[src/rtl/call_return_ctrl.sv]
// -----------------------------------------------------------------------------
// call_return_ctrl
//
// Subroutine-linkage sequencer sitting between the control unit / PC logic and
// an external Stack block. A CALL pushes the return address (PC+1) and redirects
// the PC to Target. A RET pops the saved address and hands it back to the PC.
// The block owns the Stack push/pop strobes, tracks occupancy and flags
// refused requests.
//
// Parameters:
//   WIDTH  - address/data width (matches Stack data width)
//   DEPTH  - stack capacity in entries
//   RD_LAT - cycles from the edge sampling StackRead to the edge on which
//            StackRData is valid (1..4)
//
// Ports:
//   clk, Reset        - clock, asynchronous active-high reset
//   Call, Ret         - requests, sampled only while idle (CALL has priority)
//   PC, Target        - current program counter, call destination
//   StackWrite/Read   - push / pop strobes to Stack (never high together)
//   StackWData        - push data (return address), held between pushes
//   StackRData        - pop data from Stack
//   PCLoad, PCNext    - one-cycle load strobe and registered new PC value
//   Busy              - high whenever the sequencer is not idle
//   Depth             - current stack occupancy
//   Overflow          - sticky: a CALL was refused on a full stack
//   Underflow         - sticky: a RET was refused on an empty stack
// -----------------------------------------------------------------------------
module call_return_ctrl #(
    parameter int WIDTH  = 8,
    parameter int DEPTH  = 16,
    parameter int RD_LAT = 1
) (
    input  logic                           clk,
    input  logic                           Reset,
    input  logic                           Call,
    input  logic                           Ret,
    input  logic [WIDTH-1:0]               PC,
    input  logic [WIDTH-1:0]               Target,
    output logic                           StackWrite,
    output logic                           StackRead,
    output logic [WIDTH-1:0]               StackWData,
    input  logic [WIDTH-1:0]               StackRData,
    output logic                           PCLoad,
    output logic [WIDTH-1:0]               PCNext,
    output logic                           Busy,
    output logic [$clog2(DEPTH+1)-1:0]     Depth,
    output logic                           Overflow,
    output logic                           Underflow
);

    localparam int DW = $clog2(DEPTH + 1);
    // Wide enough for RD_LAT up to 4.
    localparam int CW = 3;

    typedef enum logic [2:0] {
        S_IDLE,
        S_PUSH,
        S_POPREQ,
        S_WAIT,
        S_LOAD
    } state_t;

    state_t             state_q, state_d;
    logic [WIDTH-1:0]   wdata_q, wdata_d;
    logic [WIDTH-1:0]   pcnext_q, pcnext_d;
    logic [DW-1:0]      depth_q, depth_d;
    logic               ovf_q, ovf_d;
    logic               unf_q, unf_d;
    logic [CW-1:0]      wait_cnt_q, wait_cnt_d;

    logic               full;
    logic               empty;

    assign full  = (depth_q == DW'(DEPTH));
    assign empty = (depth_q == '0);

    // -------------------------------------------------------------------------
    // State register
    // -------------------------------------------------------------------------
    always_ff @(posedge clk or posedge Reset) begin
        if (Reset) begin
            state_q    <= S_IDLE;
            wdata_q    <= '0;
            pcnext_q   <= '0;
            depth_q    <= '0;
            ovf_q      <= 1'b0;
            unf_q      <= 1'b0;
            wait_cnt_q <= '0;
        end else begin
            state_q    <= state_d;
            wdata_q    <= wdata_d;
            pcnext_q   <= pcnext_d;
            depth_q    <= depth_d;
            ovf_q      <= ovf_d;
            unf_q      <= unf_d;
            wait_cnt_q <= wait_cnt_d;
        end
    end

    // -------------------------------------------------------------------------
    // Next-state logic
    // -------------------------------------------------------------------------
    always_comb begin
        state_d    = state_q;
        wdata_d    = wdata_q;
        pcnext_d   = pcnext_q;
        depth_d    = depth_q;
        ovf_d      = ovf_q;
        unf_d      = unf_q;
        wait_cnt_d = wait_cnt_q;

        case (state_q)
            S_IDLE: begin
                // CALL has priority; a simultaneous RET is dropped, even when
                // the CALL itself is refused.
                if (Call) begin
                    if (full) begin
                        ovf_d = 1'b1;
                    end else begin
                        wdata_d  = PC + WIDTH'(1);
                        pcnext_d = Target;
                        state_d  = S_PUSH;
                    end
                end else if (Ret) begin
                    if (empty) begin
                        unf_d = 1'b1;
                    end else begin
                        state_d = S_POPREQ;
                    end
                end
            end

            S_PUSH: begin
                depth_d = depth_q + DW'(1);
                state_d = S_IDLE;
            end

            S_POPREQ: begin
                depth_d    = depth_q - DW'(1);
                wait_cnt_d = '0;
                state_d    = S_WAIT;
            end

            S_WAIT: begin
                // Last WAIT cycle coincides with the edge on which Stack
                // presents the popped value.
                if (wait_cnt_q == CW'(RD_LAT - 1)) begin
                    pcnext_d = StackRData;
                    state_d  = S_LOAD;
                end else begin
                    wait_cnt_d = wait_cnt_q + CW'(1);
                end
            end

            S_LOAD: begin
                state_d = S_IDLE;
            end

            default: begin
                state_d = S_IDLE;
            end
        endcase
    end

    // -------------------------------------------------------------------------
    // Moore outputs
    // -------------------------------------------------------------------------
    assign StackWrite = (state_q == S_PUSH);
    assign StackRead  = (state_q == S_POPREQ);
    assign PCLoad     = (state_q == S_PUSH) || (state_q == S_LOAD);
    assign Busy       = (state_q != S_IDLE);

    assign StackWData = wdata_q;
    assign PCNext     = pcnext_q;
    assign Depth      = depth_q;
    assign Overflow   = ovf_q;
    assign Underflow  = unf_q;

endmodule

[config.mk]
export PLATFORM = ihp-sg13g2
export DESIGN_NAME = call_return_ctrl
export DESIGN_NICKNAME = d
export VERILOG_FILES = /design/src/rtl/call_return_ctrl.sv
export SDC_FILE = /design/constraint.sdc
export NUM_CORES = 1
export LEC_CHECK = 0
export BUFFER_PORTS_ARGS = -buffer_cell sg13g2_buf_2
export CAP_MARGIN = 20
export CORE_UTILIZATION = 42
export DETAILED_ROUTE_END_ITERATION = 7
export PLACE_DENSITY = 0.77
export SYNTH_ARGS = -nofsm -noshare
export SYNTH_HDL_FRONTEND = slang
export SYNTH_SLANG_ARGS = --single-unit
[constraint.sdc]
create_clock -name clk -period 1.4 [get_ports clk]
set_input_delay 0.28 -clock clk [delete_from_list [all_inputs] [get_ports clk]]
set_output_delay 0.28 -clock clk [all_outputs]
set_load 0.02 [all_outputs]
# == Word-level counts from Yosys, hierarchy flattened ==
# Cells that the tools add are included.
# word_totals
output_inout_bits,27
register_bits,29
inputBits,28
wordCells,52
# op_classes
n_mux,13
add_sub_neg,4
n_reduce_logical,14
n_eq_ne,12
bitwise,2
# op_table
operator,count
8-bit two-way mux,3
3-bit two-way mux,6
8-bit case mux with 2 select lines,1
4-bit AND reduction,3
5-bit case mux with 2 select lines,1
3-bit != test (second input constant),3
3-bit case mux with 3 select lines,1
8-bit by 1-bit adder with 8-bit output (second input constant),1
2-bit != test (second input constant),4
3-bit by 2-bit equality test with 1-bit output (second input constant),2
3-bit logical NOT,2
3-bit case mux with 2 select lines,1
3-bit AND reduction,2
2-bit nonzero test,3
5-bit by 1-bit adder with 5-bit output (second input constant),1
5-bit equality test (second input constant),1
5-bit logical NOT,1
5-bit by 1-bit subtractor with 5-bit output (second input constant),1
3-bit by 1-bit adder with 3-bit output (second input constant),1
3-bit by 1-bit equality test with 1-bit output (second input constant),1
3-bit equality test (second input constant),1
3-bit nonzero test,1
1-bit inverter,2
2-bit AND reduction,1
1-bit logical OR,1

# == Longest topological paths before layout ==
# Gate-level depths: netlist of the first run.
# depth
word_depth,5
mapped_depth,5
ltp_nobuf,4

# == Least setup slack after synthesis of the first run ==
# Ideal clock, no wire load.
# synth_path
path_type,flip-flop to flip-flop
startpoint,register depth_q[0] (netlist: Depth[0])
endpoint,register pcnext_q[0] (netlist: PCNext[0])
required_ps,1278
arrival_time_ps,1053
setup_time_ps,122
path_stages_with_launch,5
slack_ps,225
period_less_slack_ps,1175
cell_sequence,dfrbpq_1 > or4_1 > nor3_1 > nor4_2 > mux2_1
# synth_between
elab_chain_len,3
# synth_lines
element,line_no,rtl
start: declaration,67,"logic [DW-1:0] depth_q, depth_d;"
start signal: assignment,94,depth_q <= depth_d;
5-bit equality test,75,assign full = (depth_q == DW'(DEPTH));
2-bit != test (no source line),--,
4-bit AND reduction (no source line),--,
end signal: assignment,93,pcnext_q <= pcnext_d;
end: declaration,66,"logic [WIDTH-1:0] pcnext_q, pcnext_d;"
# Every way passes these cells.
# A chain may end at the register's enable or synchronous reset.

# == Final worst setup path of the first run ==
# layout_path
startpoint,register state_q[2]
endpoint,register pcnext_q[2] (netlist: PCNext[2])
# layout_between
elab_chain_len,3
word_cells_on_any_way,8
cone_classes,eq/ne: 4; mux: 1; reduce/logical: 3
# layout_lines
element,line_no,rtl
start: declaration,64,"state_t state_q, state_d;"
start signal: assignment,91,state_q <= state_d;
3-bit by 2-bit equality test with 1-bit output / 3-bit logical NOT (equally long branches),113,case (state_q)
2-bit != test (no source line) / 2-bit nonzero test (equally long branches),--,
4-bit AND reduction (no source line),--,
# Parallel ways exist; a longest one is shown, timed or not.

==> results of run 1 <==
power breakdown:
group | total (W) | internal [W] | switching (W)
sequential | 0.00182 | 0.00164 | 0.000185
clock | 0.000440 | 0.000241 | 0.000199
combinational | 0.00131 | 0.000642 | 0.000664
path summary, 6_finish.rpt:
check	startpoint	to	cells after the start
worst max-delay path	state_q[2]	PCNext[2]	4
worst min-delay path	Call	state_q[1]	2
worst max register to register	state_q[2]	PCNext[2]	4
worst min register to register	Underflow	Underflow	1
max in group asynchronous	Reset	Depth[1]	3
min in group asynchronous	Reset	PCNext[7]	2
worst max-delay path: cells and delay by family, from the launching register on:
family,cells,cell delay (ns)
flip-flops,1,0.25
multiplexers,1,0.25
AND/OR/NAND/NOR,3,0.66
placed cells by master, fill, tap and decap left out, types with 2 or more instances in the layout:
cell type / synthesis / final
nand4_1: 2 / 2
a21oi_1: 5 / 5
buf_4: 1 / 9
o21ai_1: 5 / 5
inv_1: 8 / 11
buf_2: 0 / 54
or4_1: 2 / 2
and2_1: 3 / 3
nor3_2: 3 / 3
nor2_1: 10 / 10
xnor2_1: 7 / 7
or2_1: 2 / 2
nand2b_1: 6 / 6
nor3_1: 2 / 2
nor2b_1: 3 / 3
mux2_1: 25 / 25
a22oi_1: 3 / 3
buf_1: 2 / 8
nand3_1: 5 / 5
dfrbpq_1: 29 / 29
nand2_1: 8 / 8
xor2_1: 6 / 6
per-stage QoR:
stage          cells  power, W  instance area (um2)  hold WS (ns)  utilization, %
2_1_floorplan    145  0.002728                 2827        0.2926               -
3_3_place_gp     203  0.003143                 3300        0.2824           50.95
3_5_place_dp     203  0.003161                 3300        0.2793           50.95
4_1_cts          215  0.003614                 3447        0.2727           53.22
5_1_grt          215  0.003768                 3447        0.2694           53.22
6_report         215  0.003571                 3447        0.2834           53.22
logic make-up (layout without fill, tap and decap cells):
kind of cell,after synthesis,after routing,synth area share (%)
compound gates,15,15,5.388
xor+xnor,13,13,6.675
buf+inv,12,82,4.172
simple gates,51,51,17.46
mux,25,25,16.05
flops,29,29,50.26
per-layer routing:
layer | part of all wire (%) | GRT usage [%] | vias to the layer above
Metal5 | 0 | 0 | -
Metal4 | 0.74 | 0 | 0
Metal3 | 44 | 8.601 | 6
Metal2 | 55 | 14.77 | 550
Metal1 | - | - | 664
cell type report:
class                   count  share of cell area, %
inverters                   8                  1.263
flip-flops and latches     29                  41.21
clock buffers               9                  3.789
clock inverters             3                 0.4737
multi-input cells         104                  37.37
repair buffers             62                  15.89
registers in the layout, summed over array words and instances, names as in the netlist:
name	count
state_q	3
StackWData	8
PCNext	8
Underflow	1
Depth	5
Overflow	1
wait_cnt_q	3
==> results.yml, run 1 <==
yosys:
  synth_ff_type: "dfrbpq_1"
  yosysTopAreaCell: "dfrbpq_1"
  synth_area_per_cell_um2: 19.50
  ys_warn_count: 1
  synth_cell_types: 29
  synth_cells: 145
  ys_seq_elements: 29
  synth.most_common_cell: "dfrbpq_1"
  synth_common_cells: "dfrbpq_1 (29), mux2_1 (25), nor2_1 (10)"
  yosys-top-cells-area: "dfrbpq_1 (50%), mux2_1 (16%), xnor2_1 (3.6%)"
  yosysTopAreaCellShare_pct: 50.26
  syn-num-nets: 173
  seq_area_frac_synth_pct: 50.26
  syn_area_um2: 2827
worst_setup_path:
  cpPeakStageDelay_ns: 0.42
  arrival_ns: 1.38
  crit_fanout: 8
  crit_chain: "nand3b_1, nor2_1, nor4_2, mux2_1"
  critical_path_class: "register to register"
  end_kind: "register"
  worstPathRequired_ns: 1.51
  critPathSlowestCell: "nor4_2"
  ff2ff_setup_slack_ns: 0.13
  start_kind: "register"
cts:
  tritoncts: "done"
  cts_num_sinks: 29
  clk_latency_ns: 0.22
  post-cts-setup-buffers: 0
  clk_pin_slew_ns: 0.04
  numCtsBuffers: 9
  htree_levels: 3
  cts_buffer_depth: 2
  cts_hold_buffers: 0
  post_cts_resized: 0
  cts-root-buf: "buf_4"
timing:
  setup_viol: 0
  rsz0062_at_grt: "false"
  max-slew-margin-rel_pct: 81.38
  setup_slack_ns: 0.1299
  fanout_violations: 0
  hold_viol: 0
  layout_min_cycle_time_ns: 1.270
  fin_worst_skew_ns: 0.004391
  tns_ns: 0
  max_freq_mhz: 787.3
  slew_viol_final: 0
  worstMarginPinSlew_ns: 0.4669
  min_period_over_period_pct: 90.72
global_route:
  first_global_vias: 1309
  grt_pass1_wl_mm: 8.330
  grt_usage_pct: 5.643
  antenna_found_initial: 0
  grt_overflow: 0
  grt_max_degree: 9
placed_design:
  port_buffers: 54
  place.gp.congestion: 0.5323
  dp_hpwl_mm: 4.231
  pre_cts_ws_ns: 0.1397
drt:
  ant_nets: 0
  drcViolationCount: 0
  wirelength_mm: 5.302
  post_drt_wl_per_cell_um: 24.66
  route.metal4.wl_um: 39
  viasPerCell: 5.674
  via_count: 1220
  drt_first_pass_iters: 4
  wl_metal2_mm: 2.916
  drt-initial-drc-count: 58
  route.metal3.wl_mm: 2.345
floorplanning:
  die_x_um: 117.0
  n_tap_cell: 0
  die-area_um2: 13700
  core_um2: 6477
  die_h_um: 117.0
  row_count: 21
  boundaryPins: 55
  start_util_pct: 43.64
layout:
  multiInputGateArea_um2: 1288
  syn_to_final_growth_pct: 21.95
  drive_above_1_share_pct: 32.09
  antennaDiodeCount: 0
  final_nets: 242
  num-fill-cells: 371
  seq_area_um2: 1421
run_status:
  outcome: "finished clean"
power:
  peakVddDrop_mv: 5.848
  p_per_area_nw_per_um2: 1036
  p_leak_nw: 207.0
flow_run:
  maxCapViolCount: 0
hold_path:
  hp-class: "primary input to register"
Note: power is estimated with default switching activity, not from simulation.
==> run 2: changes to the inputs <==
--- a/config.mk
+++ b/config.mk
@@ -5,6 +5,7 @@
 export SDC_FILE = /design/constraint.sdc
 export NUM_CORES = 1
 export LEC_CHECK = 0
+export ABC_AREA = 1
 export BUFFER_PORTS_ARGS = -buffer_cell sg13g2_buf_2
 export CAP_MARGIN = 20
 export CORE_UTILIZATION = 42
==> results.yml, run 2 <==
run_status:
  outcome: "finished clean"
power:
  p_per_area_nw_per_um2: 1016
  p_leak_nw: 202.3
  peakVddDrop_mv: 4.921
floorplanning:
  start_util_pct: 43.59
  core_um2: 6477
  n_tap_cell: 0
  boundaryPins: 55
  row_count: 21
  die_h_um: 117.0
  die-area_um2: 13690
  die_x_um: 117.0
cts:
  cts_buffer_depth: 2
  cts_num_sinks: 29
  cts_hold_buffers: 0
  cts-root-buf: "buf_4"
  htree_levels: 3
  numCtsBuffers: 9
  clk_latency_ns: 0.22
  clk_pin_slew_ns: 0.04
  tritoncts: "done"
yosys:
  ys_warn_count: 1
  syn_area_um2: 2823
  synth.most_common_cell: "dfrbpq_1"
  synth_cell_types: 28
  synth_ff_type: "dfrbpq_1"
  synth_cells: 182
  synth_common_cells: "dfrbpq_1 (29), nor2_1 (21), a21oi_1 (20)"
  yosys-top-cells-area: "dfrbpq_1 (50%), a21oi_1 (6.4%), o21ai_1 (5.5%)"
  syn-num-nets: 210
  ys_seq_elements: 29
  yosysTopAreaCellShare_pct: 50.32
  synth_area_per_cell_um2: 15.51
  seq_area_frac_synth_pct: 50.32
  yosysTopAreaCell: "dfrbpq_1"
placed_design:
  dp_hpwl_mm: 4.367
  pre_cts_ws_ns: 0.1260
  place.gp.congestion: 0.4973
  dp_cells: 241
  port_buffers: 54
timing:
  fin_worst_skew_ns: 0.004833
  layout_min_cycle_time_ns: 1.237
  max_freq_mhz: 808.6
  hold_slack_ns: 0.2279
  tns_ns: 0
  setup_viol: 0
  min_period_over_period_pct: 88.34
  max-slew-margin-rel_pct: 90.24
  slew_viol_final: 0
  setup_slack_ns: 0.1632
  fanout_violations: 0
  hold_viol: 0
  worstMarginPinSlew_ns: 0.2448
  rsz0062_at_grt: "false"
worst_setup_path:
  worstPathRequired_ns: 1.50
  start_kind: "register"
  arrival_ns: 1.33
  crit_fanout: 8
  rr_startpoint: "Depth[0]"
  critPathLaunch: "Depth[0]"
  end_kind: "register"
  critical_path_class: "register to register"
drt:
  wirelength_mm: 5.366
  viasPerCell: 5.577
  ant_nets: 0
  drcViolationCount: 0
  via_count: 1411
  drt_first_pass_iters: 4
  post_drt_wl_per_cell_um: 21.21
  drt-initial-drc-count: 30
flow_run:
  maxCapViolCount: 0
hold_path:
  hp-class: "primary input to register"
  hold_path_startpoint: "PC[0]"
layout:
  drive_above_1_share_pct: 30.83
  syn_to_final_growth_pct: 22.81
  antennaDiodeCount: 0
  stdcell_count: 253
  layout_commonest_cell: "buf_2"
  final_cell_mix: "buf_2 (54), dfrbpq_1 (29), inv_1 (22), nor2_1 (20), a21oi_1 (20)"
  final_util_pct: 53.53
  final_nets: 280
global_route:
  grt_pass1_wl_mm: 8.503
  grt_overflow: 0
  grt_max_degree: 9
  first_global_vias: 1429
  grt_usage_pct: 5.643
  antenna_found_initial: 0
## run 2: cell count changes after synthesis, sizes merged, moves of 2 or more
cell,delta
nand2b,+4
o21ai,+12
nand3,+7
nand2,+9
and2,-2
a22oi,-3
or4,-2
a21oi,+16
nor2,+15
xor2,-4
mux2,-24
inv,+13
## run 2: where the power goes
group	switching, W	total (W)	internal, W
combinational	0.000818	0.00133	0.000517
sequential	0.000159	0.00175	0.00159
clock	0.000200	0.000440	0.000241
## run 2: per-stage QoR
stage,instance area (um2),total power [W]
after floorplan,2823,0.002660
after global placement,3317,0.003076
after detailed placement,3317,0.003106
after CTS,3464,0.003551
after global routing,3467,0.003747
final,3467,0.003522
## run 2: final cells by class
cell class / instances / area, um2
fill: 400 / 3010
sequential: 29 / 1421
multi-input combinational: 128 / 1212
timing repair buffer: 63 / 555.2
inverter: 21 / 132.5
clock buffer: 9 / 130.6
clock inverter: 3 / 16.33
## run 2: worst max-delay path: stages (launching register included)
cell and delay (ns):
dfrbpq_1 0.23, inv_1 0.10, nand3_1 0.15, nor2_2 0.12, inv_1 0.07, nor2_2 0.10
nor3_2 0.05, buf_1 0.16, nor2_1 0.09, a21oi_1 0.04
## run 2: worst paths after layout
path                            endpoint  slack (ns)  depth (start not counted)
max in group asynchronous       Depth[1]        0.68                          3
max                            PCNext[6]        0.16                          9
max reg2reg                    PCNext[6]        0.16                          9
min in group asynchronous      PCNext[4]        0.41                          2
min reg2reg                StackWData[3]        0.30                          2
min                        StackWData[0]        0.23                          2
## run 2: cell families (layout without fill, tap and decap cells)
| group | count (synthesis) | after routing | synth area share, % |
|---|---|---|---|
| and+or+nand+nor | 77 | 77 | 23.65 |
| AOI/OAI and AO/OA | 42 | 42 | 14.40 |
| DFF | 29 | 29 | 50.32 |
| buffers and inverters | 25 | 96 | 6.877 |
| xor gates and xnor gates | 8 | 8 | 4.113 |
| muxes | 1 | 1 | 0.6427 |
## run 2: repair_timing
item | in CTS | in global routing
gates resized for setup | 0 | 1
setup buffers | 0 | 0
endpoints found under the setup margin | 0 | 7
## run 2: per-layer routing
layer	vias to the layer above	routed length, um	global-route usage [%]
Metal5	-	0	0
Metal3	18	2214	8.109
Metal2	626	3089	15.43
Metal4	0	62	0
Metal1	767	-	-
==> run 3: changes to the inputs <==
==> constraint.sdc (replaced) <==
create_clock -name clk -period 1.4 [get_ports clk]
set_input_delay 0.07 -clock clk [delete_from_list [all_inputs] [get_ports clk]]
set_output_delay 0.07 -clock clk [all_outputs]
set_load 0.02 [all_outputs]
==> results.yml, run 3 (synthesis results as in run 2) <==
global_route:
  grt_overflow: 0
  antenna_found_initial: 0
  first_global_vias: 1459
  grt_max_degree: 9
  grt_pass1_wl_mm: 8.848
  grt_usage_pct: 5.866
drt:
  wirelength_mm: 5.461
  route.metal3.wl_mm: 2.216
  drt-initial-drc-count: 60
  wl_metal2_mm: 3.120
  maxUsedRoutingLayer: "Metal4"
  ant_nets: 0
  viasPerCell: 5.500
  post_drt_wl_per_cell_um: 21.50
  drcViolationCount: 0
  drt_first_pass_iters: 4
  via_count: 1397
  route.metal4.wl_um: 124
worst_setup_path:
  cpPeakStageDelay_ns: 0.23
  worstPathRequired_ns: 1.49
  timing.critical_path.buf_inv: 3
  critical_path_class: "register to register"
  crit_chain: "inv_1, nand3_1, nor2_2, inv_1, nor2_2, nor3_2, buf_1, nor2_1, a21oi_1"
  end_kind: "register"
  cpLargestDelayFamily: "simple AND/OR/NAND/NOR gates"
  start_kind: "register"
  crit_fanout: 8
  arrival_ns: 1.30
  critPathSlowestCell: "dfrbpq_1"
layout:
  syn_to_final_growth_pct: 23.07
  final_util_pct: 53.64
  antennaDiodeCount: 0
  final_cell_mix: "buf_2 (54), dfrbpq_1 (29), inv_1 (22), nor2_1 (20), a21oi_1 (20)"
  layout_commonest_cell: "buf_2"
  drive_above_1_share_pct: 30.71
  final_nets: 281
power:
  p_per_area_nw_per_um2: 1015
  p_leak_nw: 203.2
  total_power_w: 0.003525
  peakVddDrop_mv: 12.63
floorplanning:
  die_x_um: 117.0
  die_h_um: 117.0
  die-area_um2: 13690
  n_tap_cell: 0
  start_util_pct: 43.59
  core_um2: 6477
  row_count: 21
  boundaryPins: 55
timing:
  worstMarginPinSlew_ns: 0.2471
  slew_viol_final: 0
  setup_slack_ns: 0.1885
  layout_min_cycle_time_ns: 1.212
  fanout_violations: 0
  max_freq_mhz: 825.4
  tns_ns: 0
  max-slew-margin-rel_pct: 90.15
  hold_viol: 0
  min_period_over_period_pct: 86.54
  rsz0062_at_grt: "false"
  fin_worst_skew_ns: 0.003504
  setup_viol: 0
placed_design:
  dp_hpwl_mm: 4.443
  place.gp.congestion: 0.5062
  pre_cts_ws_ns: 0.1658
  port_buffers: 54
cts:
  tritoncts: "done"
  clk_pin_slew_ns: 0.04
  clk_latency_ns: 0.22
  cts_buffer_depth: 2
  htree_levels: 3
  numCtsBuffers: 9
  cts_num_sinks: 29
  cts-root-buf: "buf_4"
run_status:
  outcome: "finished clean"
hold_path:
  hp-class: "primary input to register"
flow_run:
  maxCapViolCount: 0
run 3: cell count changes in the layout (fill, tap and decap cells not counted):
cell   before  now
buf_1       9   10
run 3: path summary, 6_finish.rpt:
| check | start | slack [ns] | cells after the start | endpoint |
|---|---|---|---|---|
| hold reg to reg | Underflow | 0.28 | 2 | Underflow |
| setup reg to reg | Depth[0] | 0.19 | 9 | PCNext[3] |
| min in group asynchronous | Reset | 0.16 | 2 | PCNext[4] |
| hold / removal | PC[0] | 0.02 | 2 | StackWData[0] |
| max in group asynchronous | Reset | 0.94 | 3 | state_q[2] |
| setup / recovery | Depth[0] | 0.19 | 9 | PCNext[3] |
run 3: metrics by stage:
step | hold slack [ns] | std cells | area [um2]
after CTS | 0.007987 | 254 | 3471
after global placement | 0.2375 | 242 | 3324
after detailed placement | 0.2391 | 242 | 3324
after floorplan | 0.1424 | 182 | 2823
after global routing | 0.01043 | 254 | 3475
final | 0.01634 | 254 | 3475
run 3: area by class of cell:
class	instances	area, um2
inverter	21	132.5
clock buffer	9	130.6
timing repair buffer	64	562.5
sequential	29	1421
clock inverter	3	16.33
fill	389	3003
multi-input combinational	128	1212
run 3: timing repair:
item	CTS	global route
hold buffers	0	0
endpoints found under the setup margin	0	8
resized for setup	0	1
endpoints found under the hold margin	0	0
setup buffers	0	0
run 3: report_power, final:
group / internal, W / switching [W]
combinational: 0.000517 / 0.000819
clock: 0.000241 / 0.000199
sequential: 0.00159 / 0.000160
total: 0.00235 / 0.00118
run 3: per-layer routing:
layer / vias to the layer above / GRT usage, %
Metal2: 600 / 15.71
Metal4: 0 / 0
Metal5: - / 0
Metal3: 28 / 8.679
Metal1: 769 / -
